===== src/rtl/opcodes.v =====
// Shared opcode encodings and fetch-unit defaults for the 16-bit pipeline.
`ifndef OPCODES_V
`define OPCODES_V

`define OP_BEQ  4'h8
`define OP_BNE  4'h9
`define OP_JMP  4'hA
`define OP_CALL 4'hB
`define OP_RET  4'hC
`define OP_FOR  4'hD

`define RESET_PC_DEFAULT  16'h0000
`define RAS_DEPTH_DEFAULT 4

`endif


===== src/rtl/fetch_pc_unit_pkg.sv =====
// Common types for the fetch PC unit.
`include "opcodes.v"

package fetch_pc_unit_pkg;
    // Next-PC source, in priority order.
    typedef enum logic [1:0] {
        NPC_HOLD,
        NPC_RAS,
        NPC_TARGET,
        NPC_SEQ
    } npc_sel_e;

    localparam int DEF_PC_W      = 16;
    localparam int DEF_RAS_DEPTH = `RAS_DEPTH_DEFAULT;

    // Select the next-PC source from stall/redirect/op.
    function automatic npc_sel_e npc_select(input logic stall, input logic kill,
                                            input logic [3:0] op);
        if (stall)              return NPC_HOLD;
        else if (!kill)         return NPC_SEQ;
        else if (op == `OP_RET) return NPC_RAS;
        else                    return NPC_TARGET;
    endfunction
endpackage


===== src/rtl/fetch_pc_unit_if.sv =====
// Decode-to-fetch redirect bus: hazard side is master, fetch unit is slave.
interface fetch_pc_unit_if #(parameter int PC_W = 16);
    logic            stall;
    logic            kill;
    logic [3:0]      op;
    logic [PC_W-1:0] pc_id;
    logic [PC_W-1:0] target;
    logic [PC_W-1:0] pc;
    logic            flush;

    modport master (output stall, kill, op, pc_id, target, input pc, flush);
    modport slave  (input stall, kill, op, pc_id, target, output pc, flush);
endinterface


===== src/rtl/fetch_pc_unit_return_stack.sv =====
// Circular return-address stack with saturating count and sticky error flags.
module return_stack #(
    parameter int PC_W  = 16,
    parameter int DEPTH = 4,
    localparam int AW   = $clog2(DEPTH),
    localparam int CW   = AW + 1
) (
    input  logic            clk,
    input  logic            rst_n,
    input  logic            push,
    input  logic            pop,
    input  logic [PC_W-1:0] push_data,
    output logic [PC_W-1:0] top,
    output logic [CW-1:0]   count,
    output logic            overflow,
    output logic            underflow
);
    logic [PC_W-1:0] mem [DEPTH];
    logic [AW-1:0]   ptr;       // next free slot; ptr-1 is the top entry

    wire full  = (count == CW'(DEPTH));
    wire empty = (count == '0);

    assign top = mem[ptr - AW'(1)];

    // Entry storage; contents are don't-care after reset.
    always_ff @(posedge clk) begin
        if (push) mem[ptr] <= push_data;
    end

    // Pointer, count and sticky flags. A full push overwrites the oldest
    // entry because the slot at ptr is the oldest once the ring has wrapped.
    always_ff @(posedge clk or negedge rst_n) begin
        if (!rst_n) begin
            ptr       <= '0;
            count     <= '0;
            overflow  <= 1'b0;
            underflow <= 1'b0;
        end else if (push) begin
            ptr <= ptr + AW'(1);
            if (full) overflow <= 1'b1;
            else      count    <= count + CW'(1);
        end else if (pop) begin
            if (empty) begin
                underflow <= 1'b1;
            end else begin
                ptr   <= ptr - AW'(1);
                count <= count - CW'(1);
            end
        end
    end
endmodule


===== src/rtl/fetch_pc_unit.sv =====
// Fetch PC register and redirect mux; owns the return-address stack.
`include "opcodes.v"

module fetch_pc_unit
    import fetch_pc_unit_pkg::*;
#(
    parameter int              PC_W      = DEF_PC_W,
    parameter int              RAS_DEPTH = DEF_RAS_DEPTH,
    parameter logic [PC_W-1:0] RESET_PC  = PC_W'(`RESET_PC_DEFAULT)
) (
    input  logic                       clk,
    input  logic                       rst_n,
    fetch_pc_unit_if.slave             bus,
    output logic [$clog2(RAS_DEPTH):0] ras_count,
    output logic                       ras_overflow,
    output logic                       ras_underflow
);
    logic            redirect;
    logic            push, pop;
    logic [PC_W-1:0] ras_top;
    logic [PC_W-1:0] pc_q;
    npc_sel_e        sel;

    assign redirect  = bus.kill & ~bus.stall;
    assign bus.flush = redirect;
    assign push      = redirect & (bus.op == `OP_CALL);
    assign pop       = redirect & (bus.op == `OP_RET);
    assign sel       = npc_select(bus.stall, bus.kill, bus.op);
    assign bus.pc    = pc_q;

    return_stack #(.PC_W(PC_W), .DEPTH(RAS_DEPTH)) u_ras (
        .clk       (clk),
        .rst_n     (rst_n),
        .push      (push),
        .pop       (pop),
        .push_data (bus.pc_id + PC_W'(1)),
        .top       (ras_top),
        .count     (ras_count),
        .overflow  (ras_overflow),
        .underflow (ras_underflow)
    );

    // PC update; an empty-stack RET falls back to RESET_PC.
    always_ff @(posedge clk or negedge rst_n) begin
        if (!rst_n) begin
            pc_q <= RESET_PC;
        end else begin
            case (sel)
                NPC_HOLD:   pc_q <= pc_q;
                NPC_RAS:    pc_q <= (ras_count == '0) ? RESET_PC : ras_top;
                NPC_TARGET: pc_q <= bus.target;
                default:    pc_q <= pc_q + PC_W'(1);
            endcase
        end
    end
endmodule


===== src/flat_wrapper.sv =====
// flat-port wrapper written by rule: the top's interface ports become plain ports
module fetch_pc_unit_flat import fetch_pc_unit_pkg::*;
#(
    parameter int              PC_W      = DEF_PC_W,
    parameter int              RAS_DEPTH = DEF_RAS_DEPTH,
    parameter logic [PC_W-1:0] RESET_PC  = PC_W'(`RESET_PC_DEFAULT)
)
  (clk, rst_n, ras_count, ras_overflow, ras_underflow, bus_stall, bus_kill, bus_op, bus_pc_id, bus_target, bus_pc, bus_flush);
  fetch_pc_unit_if #(.PC_W(PC_W)) bus_i ();
  input  logic clk;
  input  logic rst_n;
  output logic [$clog2(RAS_DEPTH):0] ras_count;
  output logic ras_overflow;
  output logic ras_underflow;
  input wire logic [$bits(bus_i.stall)-1:0] bus_stall;
  input wire logic [$bits(bus_i.kill)-1:0] bus_kill;
  input wire logic [$bits(bus_i.op)-1:0] bus_op;
  input wire logic [$bits(bus_i.pc_id)-1:0] bus_pc_id;
  input wire logic [$bits(bus_i.target)-1:0] bus_target;
  output wire logic [$bits(bus_i.pc)-1:0] bus_pc;
  output wire logic [$bits(bus_i.flush)-1:0] bus_flush;
  assign bus_i.stall = bus_stall;
  assign bus_i.kill = bus_kill;
  assign bus_i.op = bus_op;
  assign bus_i.pc_id = bus_pc_id;
  assign bus_i.target = bus_target;
  assign bus_pc = bus_i.pc;
  assign bus_flush = bus_i.flush;
  fetch_pc_unit #(.PC_W(PC_W), .RAS_DEPTH(RAS_DEPTH), .RESET_PC(RESET_PC)) u_core (.clk(clk), .rst_n(rst_n), .bus(bus_i), .ras_count(ras_count), .ras_overflow(ras_overflow), .ras_underflow(ras_underflow));
endmodule

===== config.mk =====
export PLATFORM = ihp-sg13g2
export DESIGN_NAME = fetch_pc_unit_flat
export DESIGN_NICKNAME = d
export VERILOG_FILES = /design/src/rtl/fetch_pc_unit_pkg.sv /design/src/rtl/fetch_pc_unit_if.sv /design/src/rtl/fetch_pc_unit_return_stack.sv /design/src/rtl/fetch_pc_unit.sv /design/src/flat_wrapper.sv
export VERILOG_INCLUDE_DIRS = /design/src /design/src/rtl
export SDC_FILE = /design/constraint.sdc
export NUM_CORES = 1
export LEC_CHECK = 0
export BUFFER_PORTS_ARGS = -buffer_cell sg13g2_buf_4
export CAP_MARGIN = 30
export CORE_MARGIN = 35
export CORE_UTILIZATION = 35
export DETAILED_ROUTE_END_ITERATION = 8
export PLACE_DENSITY = 0.61
export SYNTH_ARGS = -nofsm -noshare
export SYNTH_HDL_FRONTEND = slang
export SYNTH_SLANG_ARGS = --single-unit

===== constraint.sdc =====
create_clock -name clk -period 1.4 [get_ports clk]
set_clock_uncertainty 0.15 [all_clocks]
set_input_delay 0.14 -clock clk [delete_from_list [all_inputs] [get_ports clk]]
set_output_delay 0.14 -clock clk [all_outputs]
set_load 0.02 [all_outputs]

# ---- After elaboration in Yosys (flattened, before gate mapping)
# Memory sizes are Yosys's and may differ from the RTL's.
# Cells that the tools add are included.
dict set report op_classes {
  n_addsub 6
  n_eq_ne 7
  mux 14
  bitwise_logic 5
  n_reduce_logical 7
}
# op n
set op_table {}
lappend op_table {{case mux 16 bit (3 select lines)} 1}
lappend op_table {{adder 16 x 1 -> 16 bit (second input constant)} 2}
lappend op_table {{2-to-1 mux 16 bit} 1}
lappend op_table {{2-to-1 mux 2 bit} 6}
lappend op_table {{2-to-1 mux 3 bit} 4}
lappend op_table {{equality test 4 bit (second input constant)} 2}
lappend op_table {{AND reduction 3 bit} 2}
lappend op_table {{AND reduction 2 bit} 2}
lappend op_table {{adder 3 x 1 -> 3 bit (second input constant)} 1}
lappend op_table {{AND 1 bit} 3}
lappend op_table {{equality test 3 bit (second input constant)} 1}
lappend op_table {{logical NOT 3 bit} 1}
lappend op_table {{subtractor 3 x 1 -> 3 bit (second input constant)} 1}
lappend op_table {{adder 2 x 1 -> 2 bit (second input constant)} 1}
lappend op_table {{equality test 2 x 1 -> 1 bit (second input constant)} 1}
lappend op_table {{equality test 2 bit (second input constant)} 1}
lappend op_table {{logical NOT 2 bit} 1}
lappend op_table {{2-to-1 mux 1 bit} 2}
lappend op_table {{inequality test 2 x 1 -> 1 bit (second input constant)} 1}
lappend op_table {{inequality test 2 bit (second input constant)} 1}
lappend op_table {{NOT 1 bit} 2}
lappend op_table {{nonzero test 2 bit} 1}
lappend op_table {{subtractor 2 x 1 -> 2 bit (second input constant)} 1}
dict set report word_totals {
  reg_bits 23
  ram_bits 64
  inputBits 40
  out_inout_bits 22
  memories 1
}
# memory words width read_ports rd_clocked_by_memory_dff write_ports line_no
set memory_table {}
lappend memory_table {u_core.u_ras.mem 4 16 1 0 1 fetch_pc_unit_return_stack.sv:18} ;# logic [PC_W-1:0] mem [DEPTH];

# ---- Depth between registers and ports, before layout
# Gate-level depths: netlist of run 1.
dict set report logic_depth {
  ltp_word 6
  depth_mapped 9
}

# ---- Modules after synthesis
# A second synthesis of run 1 with hierarchy kept.
dict set report unflattened {
  cells_unflattened 395
  hier_area_um2 8402.1
}
# module n_inst cells_each area_per_inst_um2 seq_area_each_um2
set modules_own_cells {}
lappend modules_own_cells {return_stack 1 202 5800.6 3478.2}
lappend modules_own_cells {fetch_pc_unit 1 193 2601.5 783.8}

# ---- Worst setup path before layout of run 1
# OpenSTA, ideal clock, no wires.
dict set report synth_timing {
  path_type {reg2reg}
  startpoint {reg u_core.pc_q[2], in the netlist u_core.bus.pc[2]}
  endpoint {reg u_core.pc_q[15], in the netlist u_core.bus.pc[15]}
  setup_time_ps 139
  arrival_time_ps 1059
  required_time_ps 1111
  slack_ps 52
  path_stages_with_launch 7
  path_buffers 1
  path_cell_list {dfrbpq_1 nand4_1 buf_1 nor2_2 nand4_1 mux2_1 a221oi_1}
}
dict set report synth_between {
  elab_chain_cells 2
}
# element line_no
set synth_rtl {}
lappend synth_rtl {{start: declaration} fetch_pc_unit.sv:21} ;# logic [PC_W-1:0] pc_q;
lappend synth_rtl {{start signal: assignment} fetch_pc_unit.sv:49} ;# NPC_HOLD: pc_q <= pc_q;
lappend synth_rtl {{start signal: assignment} fetch_pc_unit.sv:50} ;# NPC_RAS: pc_q <= (ras_count == '0) ? RESET_PC : ras_top;
lappend synth_rtl {{start signal: assignment} fetch_pc_unit.sv:51} ;# NPC_TARGET: pc_q <= bus.target;
lappend synth_rtl {{adder 16 x 1 -> 16 bit} fetch_pc_unit.sv:52} ;# default: pc_q <= pc_q + PC_W'(1);
lappend synth_rtl {{case mux 16 bit (3 select lines)} fetch_pc_unit.sv:48} ;# case (sel)
# Every way passes these cells.
# A chain may end at the register's enable or synchronous reset.

# ---- Final worst setup path of run 1
dict set report layout_timing {
  startpoint {reg u_core.pc_q[7], in the netlist u_core.bus.pc[7]}
  endpoint {reg u_core.pc_q[15], in the netlist u_core.bus.pc[15]}
}
# Same word-level chain as after synthesis.

==> results of run 1 <==
[area by class of cell]
| cell class | count | area, µm² |
|---|---|---|
| timing repair buffer | 154 | 1969 |
| inverter | 17 | 96.16 |
| clock inverter | 9 | 48.99 |
| tie | 64 | 464.5 |
| sequential | 87 | 4262 |
| multi-input combinational | 309 | 3469 |
| fill | 1278 | 11300 |
| clock buffer | 17 | 749.3 |
[final timing paths]
path	to	depth (start not counted)
worst max-delay path	u_core.bus.pc[15]	5
worst min-delay path	u_core.u_ras.mem[2][1]	3
worst max register to register	u_core.bus.pc[15]	5
worst min register to register	u_core.u_ras.mem[0][5]	2
max in group asynchronous	u_core.u_ras.underflow	3
min in group asynchronous	u_core.bus.pc[5]	2
[power breakdown]
group	switching, mW	internal [mW]
Sequential	0.215	4.16
Combinational	0.773	1.00
Clock	0.778	1.73
Total	1.77	6.89
[registers in the layout, summed over array words and instances (netlist names)]
register and count:
u_core.u_ras.overflow 1, u_core.u_ras.mem 64, u_core.bus.pc 16, u_core.u_ras.ptr 2
u_core.u_ras.count 3, u_core.u_ras.underflow 1
[tightest hold or removal path, stage by stage]
cell and delay (ps):
buf_4 70, xnor2_1 140, a21oi_1 80
[per-layer routing]
metal / wire length (µm) / part of all wire / vias up
Metal2: 9098 / 0.52 / 1786
Metal1: - / - / 2027
Metal3: 7975 / 0.46 / 62
Metal4: 309 / 0.018 / 2
Metal5: 2 / 0.00012 / -
[cell families (layout without fill, tap and decap cells)]
family	count (synthesis)	after routing	synth area share
AO/OA/AOI/OAI	116	116	0.1456
XOR/XNOR	18	18	0.03227
buffers and inverters	47	197	0.04437
flip-flops	87	87	0.5264
multiplexers	23	23	0.09098
other	1	64	0.0008963
AND/OR/NAND/NOR	152	152	0.1595
[stage by stage]
| step | cells | instance area, µm² |
|---|---|---|
| global placement | 605 | 9888 |
| finish | 657 | 11060 |
| CTS | 651 | 11010 |
| floorplan | 507 | 8555 |
| detailed placement | 605 | 9888 |
| global route | 657 | 11060 |
[placed cells by master (no fill, tap or decap), types with 3 or more instances in the layout]
cell           count
nor2_1            45
inv_1             24
buf_16            16
buf_1             45
and4_1             3
or2_1              4
mux4_1            16
nand4_1           11
nand3_1           15
tiehi             64
xnor2_1            7
and2_1             6
a221oi_1          16
dfrbpq_1          87
a22oi_1           12
nand2b_1           4
buf_8             12
xor2_1            11
nand2_1           48
mux2_1             7
buf_4             64
nor3_1             5
a21o_1             5
nor3_2             3
o21ai_1           46
dlygate4sd3_1     20
buf_2             14
a21oi_1           37
[timing repair]
action                     in CTS  in global routing
hold buffers                   20                  0
setup buffers                   0                  6
setup endpoints to repair       0                  5
hold endpoints to repair       21                  0
==> metrics.md, run 1 <==
| Metric | Value |
|---|---|
| Max clock buf depth | `2` |
| Worst path slowest cell | `dfrbpq_1` |
| Routed via count | `3877` |
| Share of layout cells above drive strength 1 | `0.1735` |
| FF+latch count, synth | `87` |
| Grt ovf | `0` |
| Worst Tran Pin Value | `226.2 ps` |
| PostCTS Resize Cnt | `0` |
| Total power | `8.660 mW` |
| Clk sinks | `87` |
| LEAKAGE | `784.7 nW` |
| Setup Viol. Count Final | `0` |
| Minimum clock period | `1319 ps` |
| Slew Viols, Final | `0` |
| Cell mode on critical path | `nand4_1` |
| Die area | `49330 µm²` |
| CP cell instances | `nand4_1 > nor2_2 > nand4_1 > mux2_1 > a221oi_1` |
| FP Rows | `39` |
| Post-Synthesis Cells | `444` |
| Max-fanout violation count | `1` |
| CP Max Fanout | `6` |
| Core Util, Final | `0.4946` |
| Skew-Pair Late Insertion Delay | `300 ps` |
| Initial antenna violation count | `0` |
| Final ANT Viol Nets | `0` |
| GR Util All Layers | `0.04716` |
| Seq/Total Area, Yosys | `0.5264` |
| Metal4 Usage GRT | `0.001682` |
| Final worst slack | `81.41 ps` |
| Antenna Cells | `0` |
| CP peak stage delay | `220 ps` |
| CP startpoint | `u_core.bus.pc[7]` |
| Detailed placement HPWL | `13970 µm` |
| Synth top cells by count | `87 x dfrbpq_1, 48 x nand2_1, 46 x o21ai_1, 45 x nor2_1, 37 x a21oi_1` |
| Slew HR | `0.9098` |
| DR DRC count | `0` |
| Worst Path Arrival | `1320 ps` |
| Max Fclk | `758.4 MHz` |
| Maxcap violations | `0` |
| Final WL | `17390 µm` |
| Count of input and output buffers | `61` |
| Clock transition at path regs | `30 ps` |
| Worst hold slack | `15.35 ps` |
| Status | `finished with violations` |
| DR vias/cell | `5.901` |
| Initial DRC count | `157` |
| TNS Setup | `0 ps` |
| RSZ-0062 raised after global routing | `no` |
| CP Capture Type | `register` |
| Syn-to-layout area delta | `36.57%` |
| DP Worst Slack | `16.87 ps` |
| Metal3 GRT Util | `0.07678` |
| Final hold vios | `0` |
| Die height | `222.1 µm` |
| Wire length per cell | `26.46 µm` |
| # IOs | `62` |
| Worst hold path class | `input port to register` |
| CORE AREA | `22360 µm²` |
| PwrDens | `783.1 nW/µm²` |
| Number of buffers created by CTS | `17` |
| Crit start category | `register` |
| Pin count of the biggest net entering global routing | `17` |
| Well Taps | `0` |
| Flop2flop setup slack | `80 ps` |
| Drt pass-1 iters | `4` |
| Vias in the first global route | `3893` |
| Starting Density | `0.3621` |
| Cell area after synthesis | `8098 µm²` |
| Delay-heaviest family, CP | `simple AND/OR/NAND/NOR gates` |
| Gpl congestion | `0.5313` |
| Final net count | `690` |
| Clock Root Buffer | `buf_8` |
| Failing checks | `max-fanout violations` |
| CP Class | `register to register` |
| Yosys warns | `1` |
| Reg-to-Reg Start | `u_core.bus.pc[7]` |
| CTS tree | `built` |
| Worst vdd ir | `0.01209 V` |
| Top cell type's share of synthesized area | `0.5264` |
| First-pass GRT wire length | `26320 µm` |
| WP buf/inv | `0` |
| Netlist cell types | `32` |
| Die width | `222.1 µm` |
| CP Data Required Time | `1410 ps` |
| GR Util Metal2 | `0.1141` |
| H-tree levels | `4` |
| Period utilisation layout | `0.9418` |
| Mean post-synth cell area | `18.24 µm²` |
| GR peak layer | `Metal2` |
| Hold_sp | `bus_pc_id[1]` |
| Most common cell in the synthesized netlist | `dfrbpq_1` |
| Ys flop type | `dfrbpq_1` |
| Largest cells by area after synthesis | `dfrbpq_1 53%, mux4_1 7.5%, o21ai_1 5.2%, nand2_1 4.3%, a21oi_1 4.1%` |
| Yosys top cell by area | `dfrbpq_1` |
Note: power is estimated with default switching activity, not from simulation.
==> run 2, diff against run 1 <==
Settings changed: RECOVER_POWER set to 25.
Clock period 1.4 ns to 1.25 ns, I/O delays scaled along.
==> metrics.md, run 2 (synthesized netlist as in run 1, its figures left out) <==
| Metric | Value |
|---|---|
| Status | `finished with violations` |
| Failing checks | `max-fanout violations` |
| Die width | `222.1 µm` |
| CP cell instances | `nand4_1 > buf_2 > nor2_2 > nand4_1 > mux2_1 > a221oi_1` |
| Final ANT Viol Nets | `0` |
| DR DRC count | `0` |
| CP Capture Type | `register` |
| LEAKAGE | `780.1 nW` |
| WP buf/inv | `1` |
| Initial DRC count | `212` |
| Well Taps | `0` |
| PwrDens | `862.8 nW/µm²` |
| DP Cell Count | `632` |
| # IOs | `62` |
| Worst path slowest cell | `dfrbpq_2` |
| Worst hold slack | `20.74 ps` |
| Max-fanout violation count | `1` |
| Max Fclk | `800.2 MHz` |
| Commonest non-fill, non-tap cell in the layout | `dfrbpq_1` |
| Detailed placement HPWL | `14210 µm` |
| Vias in the first global route | `4134` |
| Final worst slack | `0.3448 ps` |
| TNS Setup | `0 ps` |
| Max reg flops | `64` |
| Syn-to-layout area delta | `39.08%` |
| Final WL | `17520 µm` |
| Worst Path Arrival | `1250 ps` |
| Final net count | `717` |
| Pin count of the biggest net entering global routing | `17` |
| Routed via count | `3971` |
| WL Metal3 | `7927 µm` |
| Setup Viol. Count Final | `0` |
| Metal4 Wirelength | `399 µm` |
| FP Rows | `39` |
| Drt pass-1 iters | `4` |
| Final hold vios | `0` |
| Crit start category | `register` |
| Clock transition at path regs | `30 ps` |
| Starting Density | `0.3621` |
| DR vias/cell | `5.806` |
| Share of layout cells above drive strength 1 | `0.1842` |
| Fin area | `11260 µm²` |
| Max clock buf depth | `2` |
| Delay-heaviest family, CP | `simple AND/OR/NAND/NOR gates` |
| CP peak stage delay | `190 ps` |
| GR Util All Layers | `0.04869` |
| CTS tree | `built` |
| Worst Tran Pin Value | `247.0 ps` |
| Finished Layout Cells | `684` |
| Cell mode on critical path | `nand4_1` |
| First-pass GRT wire length | `27290 µm` |
| Skew-Pair Late Insertion Delay | `300 ps` |
| Number of buffers created by CTS | `17` |
| Minimum clock period | `1250 ps` |
| Initial antenna violation count | `0` |
| DP Worst Slack | `-95.15 ps` |
| Maxcap violations | `0` |
| Most frequent cells in the layout | `79 x dfrbpq_1, 68 x buf_1, 66 x buf_4` |
| CP Max Fanout | `4` |
| Gpl congestion | `0.5326` |
| Worst vdd ir | `0.03942 V` |
| Area after DPL | `10080 µm²` |
| Slew HR | `0.9015` |
| CORE AREA | `22360 µm²` |
| Biggest register | `u_core.u_ras.mem` |
| Wire length per cell | `25.62 µm` |
| Antenna Cells | `0` |
| Die height | `222.1 µm` |
| CP Data Required Time | `1250 ps` |
| Period utilisation layout | `0.9997` |
| Count of input and output buffers | `61` |
| Core Util, Final | `0.5037` |
| Clk sinks | `87` |
| RSZ-0062 raised after global routing | `yes` |
| Metal2 wire length | `9196 µm` |
| Grt ovf | `0` |
| Total power | `9.717 mW` |
| Worst hold path class | `input port to register` |
| H-tree levels | `4` |
| Clock Root Buffer | `buf_8` |
| CP Class | `register to register` |
| Fill count | `1236` |
| Slew Viols, Final | `0` |
| Die area | `49330 µm²` |
-- run 2: changes by cell type in the layout (fill, tap and decap cells not counted), moves of 2 or more --
cell | before | now
buf_1 | 45 | 68
buf_2 | 14 | 19
buf_4 | 64 | 66
buf_8 | 12 | 6
dfrbpq_1 | 87 | 79
dfrbpq_2 | 0 | 8
dlygate4sd3_1 | 20 | 22
-- run 2: layout make-up --
cell class / count / area [µm²] / area share
flip-flops and latches: 87 / 4277 / 0.3797
multi-input cells: 309 / 3480 / 0.3090
clock buffers: 17 / 749.3 / 0.06654
repair buffers: 181 / 2146 / 0.1906
inverters: 17 / 96.16 / 0.008539
clock inverters: 9 / 48.99 / 0.004350
tie cells: 64 / 464.5 / 0.04124
-- run 2: power breakdown --
part / total (mW) / switching [mW] / internal, mW
combinational: 1.99 / 0.860 / 1.13
sequential: 4.93 / 0.254 / 4.68
clock: 2.80 / 0.860 / 1.94
-- run 2: metal layers --
layer / up-vias / global-route usage / part of all wire
Metal2: 1800 / 0.1189 / 0.52
Metal4: 0 / 0 / 0.023
Metal3: 75 / 0.07972 / 0.45
Metal5: - / 0 / 0
Metal1: 2096 / - / -
-- run 2: repair_timing --
action                                  CTS  global route
setup buffers                             0             4
cloned                                    0             0
hold buffers                             21             1
endpoints found under the hold margin    25             1
pin swaps                                 0             5
gates resized for setup                   2             4
endpoints found under the setup margin    4            25
-- run 2: final timing paths --
kind	start	end	slack, ps	cells after the start
hold reg to reg	u_core.u_ras.underflow	u_core.u_ras.underflow	130	1
setup / recovery	u_core.bus.pc[3]	u_core.bus.pc[15]	0.3	6
min in group asynchronous	rst_n	u_core.bus.pc[10]	410	2
hold / removal	bus_pc_id[14]	u_core.u_ras.mem[2][14]	20	4
setup reg to reg	u_core.bus.pc[3]	u_core.bus.pc[15]	0.3	6
max in group asynchronous	rst_n	u_core.bus.pc[15]	270	3
-- run 2: tightest hold or removal path: cells and delay by family --
kind,cells,cell delay (ps)
buf+inv,2,170
xor+xnor,1,80
compound gates,1,60
==> run 3, diff against run 2 <==
Settings changed: BUFFER_PORTS_ARGS -buffer_cell sg13g2_buf_4 to -buffer_cell sg13g2_buf_2.
Clock period 1.25 ns to 1.3 ns, I/O delays scaled along.
==> metrics.md, run 3 (synthesized netlist as in run 1, its figures left out) <==
| Metric | Value |
|---|---|
| Flop2flop setup slack | `60 ps` |
| TNS Setup | `0 ps` |
| Worst Tran Pin Value | `249.8 ps` |
| Maxcap violations | `0` |
| Grt ovf | `0` |
| Routed via count | `3873` |
| CP Data Required Time | `1300 ps` |
| First-pass GRT wire length | `27030 µm` |
| Delay-heaviest family, CP | `simple AND/OR/NAND/NOR gates` |
| Failing checks | `max-fanout violations` |
| Minimum clock period | `1239 ps` |
| H-tree levels | `4` |
| Clock transition at path regs | `30 ps` |
| Well Taps | `0` |
| Final net count | `702` |
| Die area | `49330 µm²` |
| Max clock buf depth | `2` |
| CP Class | `register to register` |
| Crit start category | `register` |
| CORE AREA | `22360 µm²` |
| DR DRC count | `0` |
| Worst Hold End | `u_core.u_ras.mem[1][10]` |
| Syn-to-layout area delta | `34.33%` |
| Number of buffers created by CTS | `17` |
| DR vias/cell | `5.789` |
| Initial DRC count | `170` |
| Period utilisation layout | `0.9527` |
| Reg-to-Reg Start | `u_core.bus.pc[7]` |
| CP Capture Type | `register` |
| Count of input and output buffers | `61` |
| Setup Viol. Count Final | `0` |
| Status | `finished with violations` |
| Max Fclk | `807.4 MHz` |
| FP Rows | `39` |
| Fill count | `1308` |
| CP cell instances | `nand4_1 > nor2_2 > buf_2 > nand3_1 > mux2_1 > a221oi_1` |
| Biggest register | `u_core.u_ras.mem` |
| R2R depth | `6` |
| CP Max Fanout | `4` |
| RR Endpoint | `u_core.bus.pc[13]` |
| Die height | `222.1 µm` |
| Initial antenna violation count | `0` |
| Die width | `222.1 µm` |
| Wire length per cell | `25.96 µm` |
| Slew HR | `0.9004` |
| Max reg flops | `64` |
| Core Util, Final | `0.4864` |
| Clock Root Buffer | `buf_8` |
| Hold path depth | `3` |
| WP buf/inv | `1` |
| Slew Viols, Final | `0` |
| Pin count of the biggest net entering global routing | `17` |
| Final WL | `17360 µm` |
| Worst path slowest cell | `dfrbpq_1` |
| Worst vdd ir | `0.006795 V` |
| Final ANT Viol Nets | `0` |
| Max-fanout violation count | `1` |
| Starting Density | `0.3621` |
| Drt pass-1 iters | `4` |
| Worst hold slack | `30.89 ps` |
| Total power | `9.287 mW` |
| Final hold vios | `0` |
| Antenna Cells | `0` |
| Vias in the first global route | `4170` |
| Commonest non-fill, non-tap cell in the layout | `dfrbpq_1` |
| Most frequent cells in the layout | `85 x dfrbpq_1, 66 x buf_2, 64 x tiehi` |
| Detailed placement HPWL | `13750 µm` |
| Hold_sp | `bus_pc_id[10]` |
| Share of layout cells above drive strength 1 | `0.1719` |
| LEAKAGE | `786.2 nW` |
| RSZ-0062 raised after global routing | `yes` |
| Clk sinks | `87` |
| Worst Path Arrival | `1240 ps` |
| PwrDens | `853.8 nW/µm²` |
| CP peak stage delay | `190 ps` |
| Gpl congestion | `0.5281` |
| CTS tree | `built` |
| Skew-Pair Late Insertion Delay | `300 ps` |
| # IOs | `62` |
| Worst hold path class | `input port to register` |
| GR Util All Layers | `0.04782` |
## run 3: changes by cell type in the layout (fill, tap and decap cells not counted), sizes merged
cell and change:
dlygate4sd3 -2, buf -13
## run 3: stage by stage
step | cells | setup slack, ps | area (µm²)
after floorplan | 507 | 1.663 | 8559
after global placement | 621 | -43.71 | 9734
after detailed placement | 621 | -47.73 | 9734
after CTS | 668 | 25.75 | 10870
after global routing | 669 | -36.77 | 10880
final | 669 | 61.46 | 10880
## run 3: cell type report
class | instances | area [µm²] | share of cell area
Sequential cell | 87 | 4266 | 0.3922
Multi-Input combinational cell | 309 | 3473 | 0.3193
Timing Repair Buffer | 166 | 1778 | 0.1635
Clock buffer | 17 | 749.3 | 0.06889
Tie cell | 64 | 464.5 | 0.04270
Inverter | 17 | 97.98 | 0.009008
Clock inverter | 9 | 48.99 | 0.004504
## run 3: worst max path at each step
stage | from | to | slack (ps) | cells past startpoint
5_1_grt | u_core.bus.pc[3] | u_core.bus.pc[11] | -40 | 7
2_1_floorplan | u_core.bus.pc[1] | u_core.bus.pc[15] | 2 | 6
3_5_place_dp | bus_stall | u_core.bus.pc[10] | -50 | 7
6_report | u_core.bus.pc[7] | u_core.bus.pc[13] | 60 | 6
3_3_place_gp | bus_op[1] | u_core.u_ras.mem[0][9] | -40 | 8
4_1_cts | u_core.bus.pc[7] | u_core.bus.pc[13] | 30 | 6
## run 3: repair_timing
item	4_1_cts	5_1_grt
endpoints found under the hold margin	21	0
resized for setup	0	5
endpoints found under the setup margin	6	10
gates cloned	0	0
setup buffers	1	1
hold buffers	20	0
pin swaps	1	6
## run 3: routing by layer
layer | vias to the layer above | GRT usage | routed length (µm) | part of all wire
Metal1 | 2062 | - | - | -
Metal2 | 1758 | 0.1135 | 9156 | 0.53
Metal3 | 53 | 0.08029 | 7914 | 0.46
Metal4 | 0 | 0.0008850 | 293 | 0.017
Metal5 | - | 0 | 0 | 0
## run 3: power breakdown
group / switching [mW] / internal (mW) / total (mW)
registers: 0.235 / 4.49 / 4.72
logic: 0.821 / 1.03 / 1.85
clock network: 0.856 / 1.86 / 2.72
## run 3: worst reg2reg max path, delay by kind of cell (launching register included)
| family | cells | stage delay, ps |
|---|---|---|
| and+or+nand+nor | 3 | 420 |
| DFF | 1 | 190 |
| muxes | 1 | 150 |
| buffers and inverters | 1 | 120 |
| AOI/OAI and AO/OA | 1 | 80 |
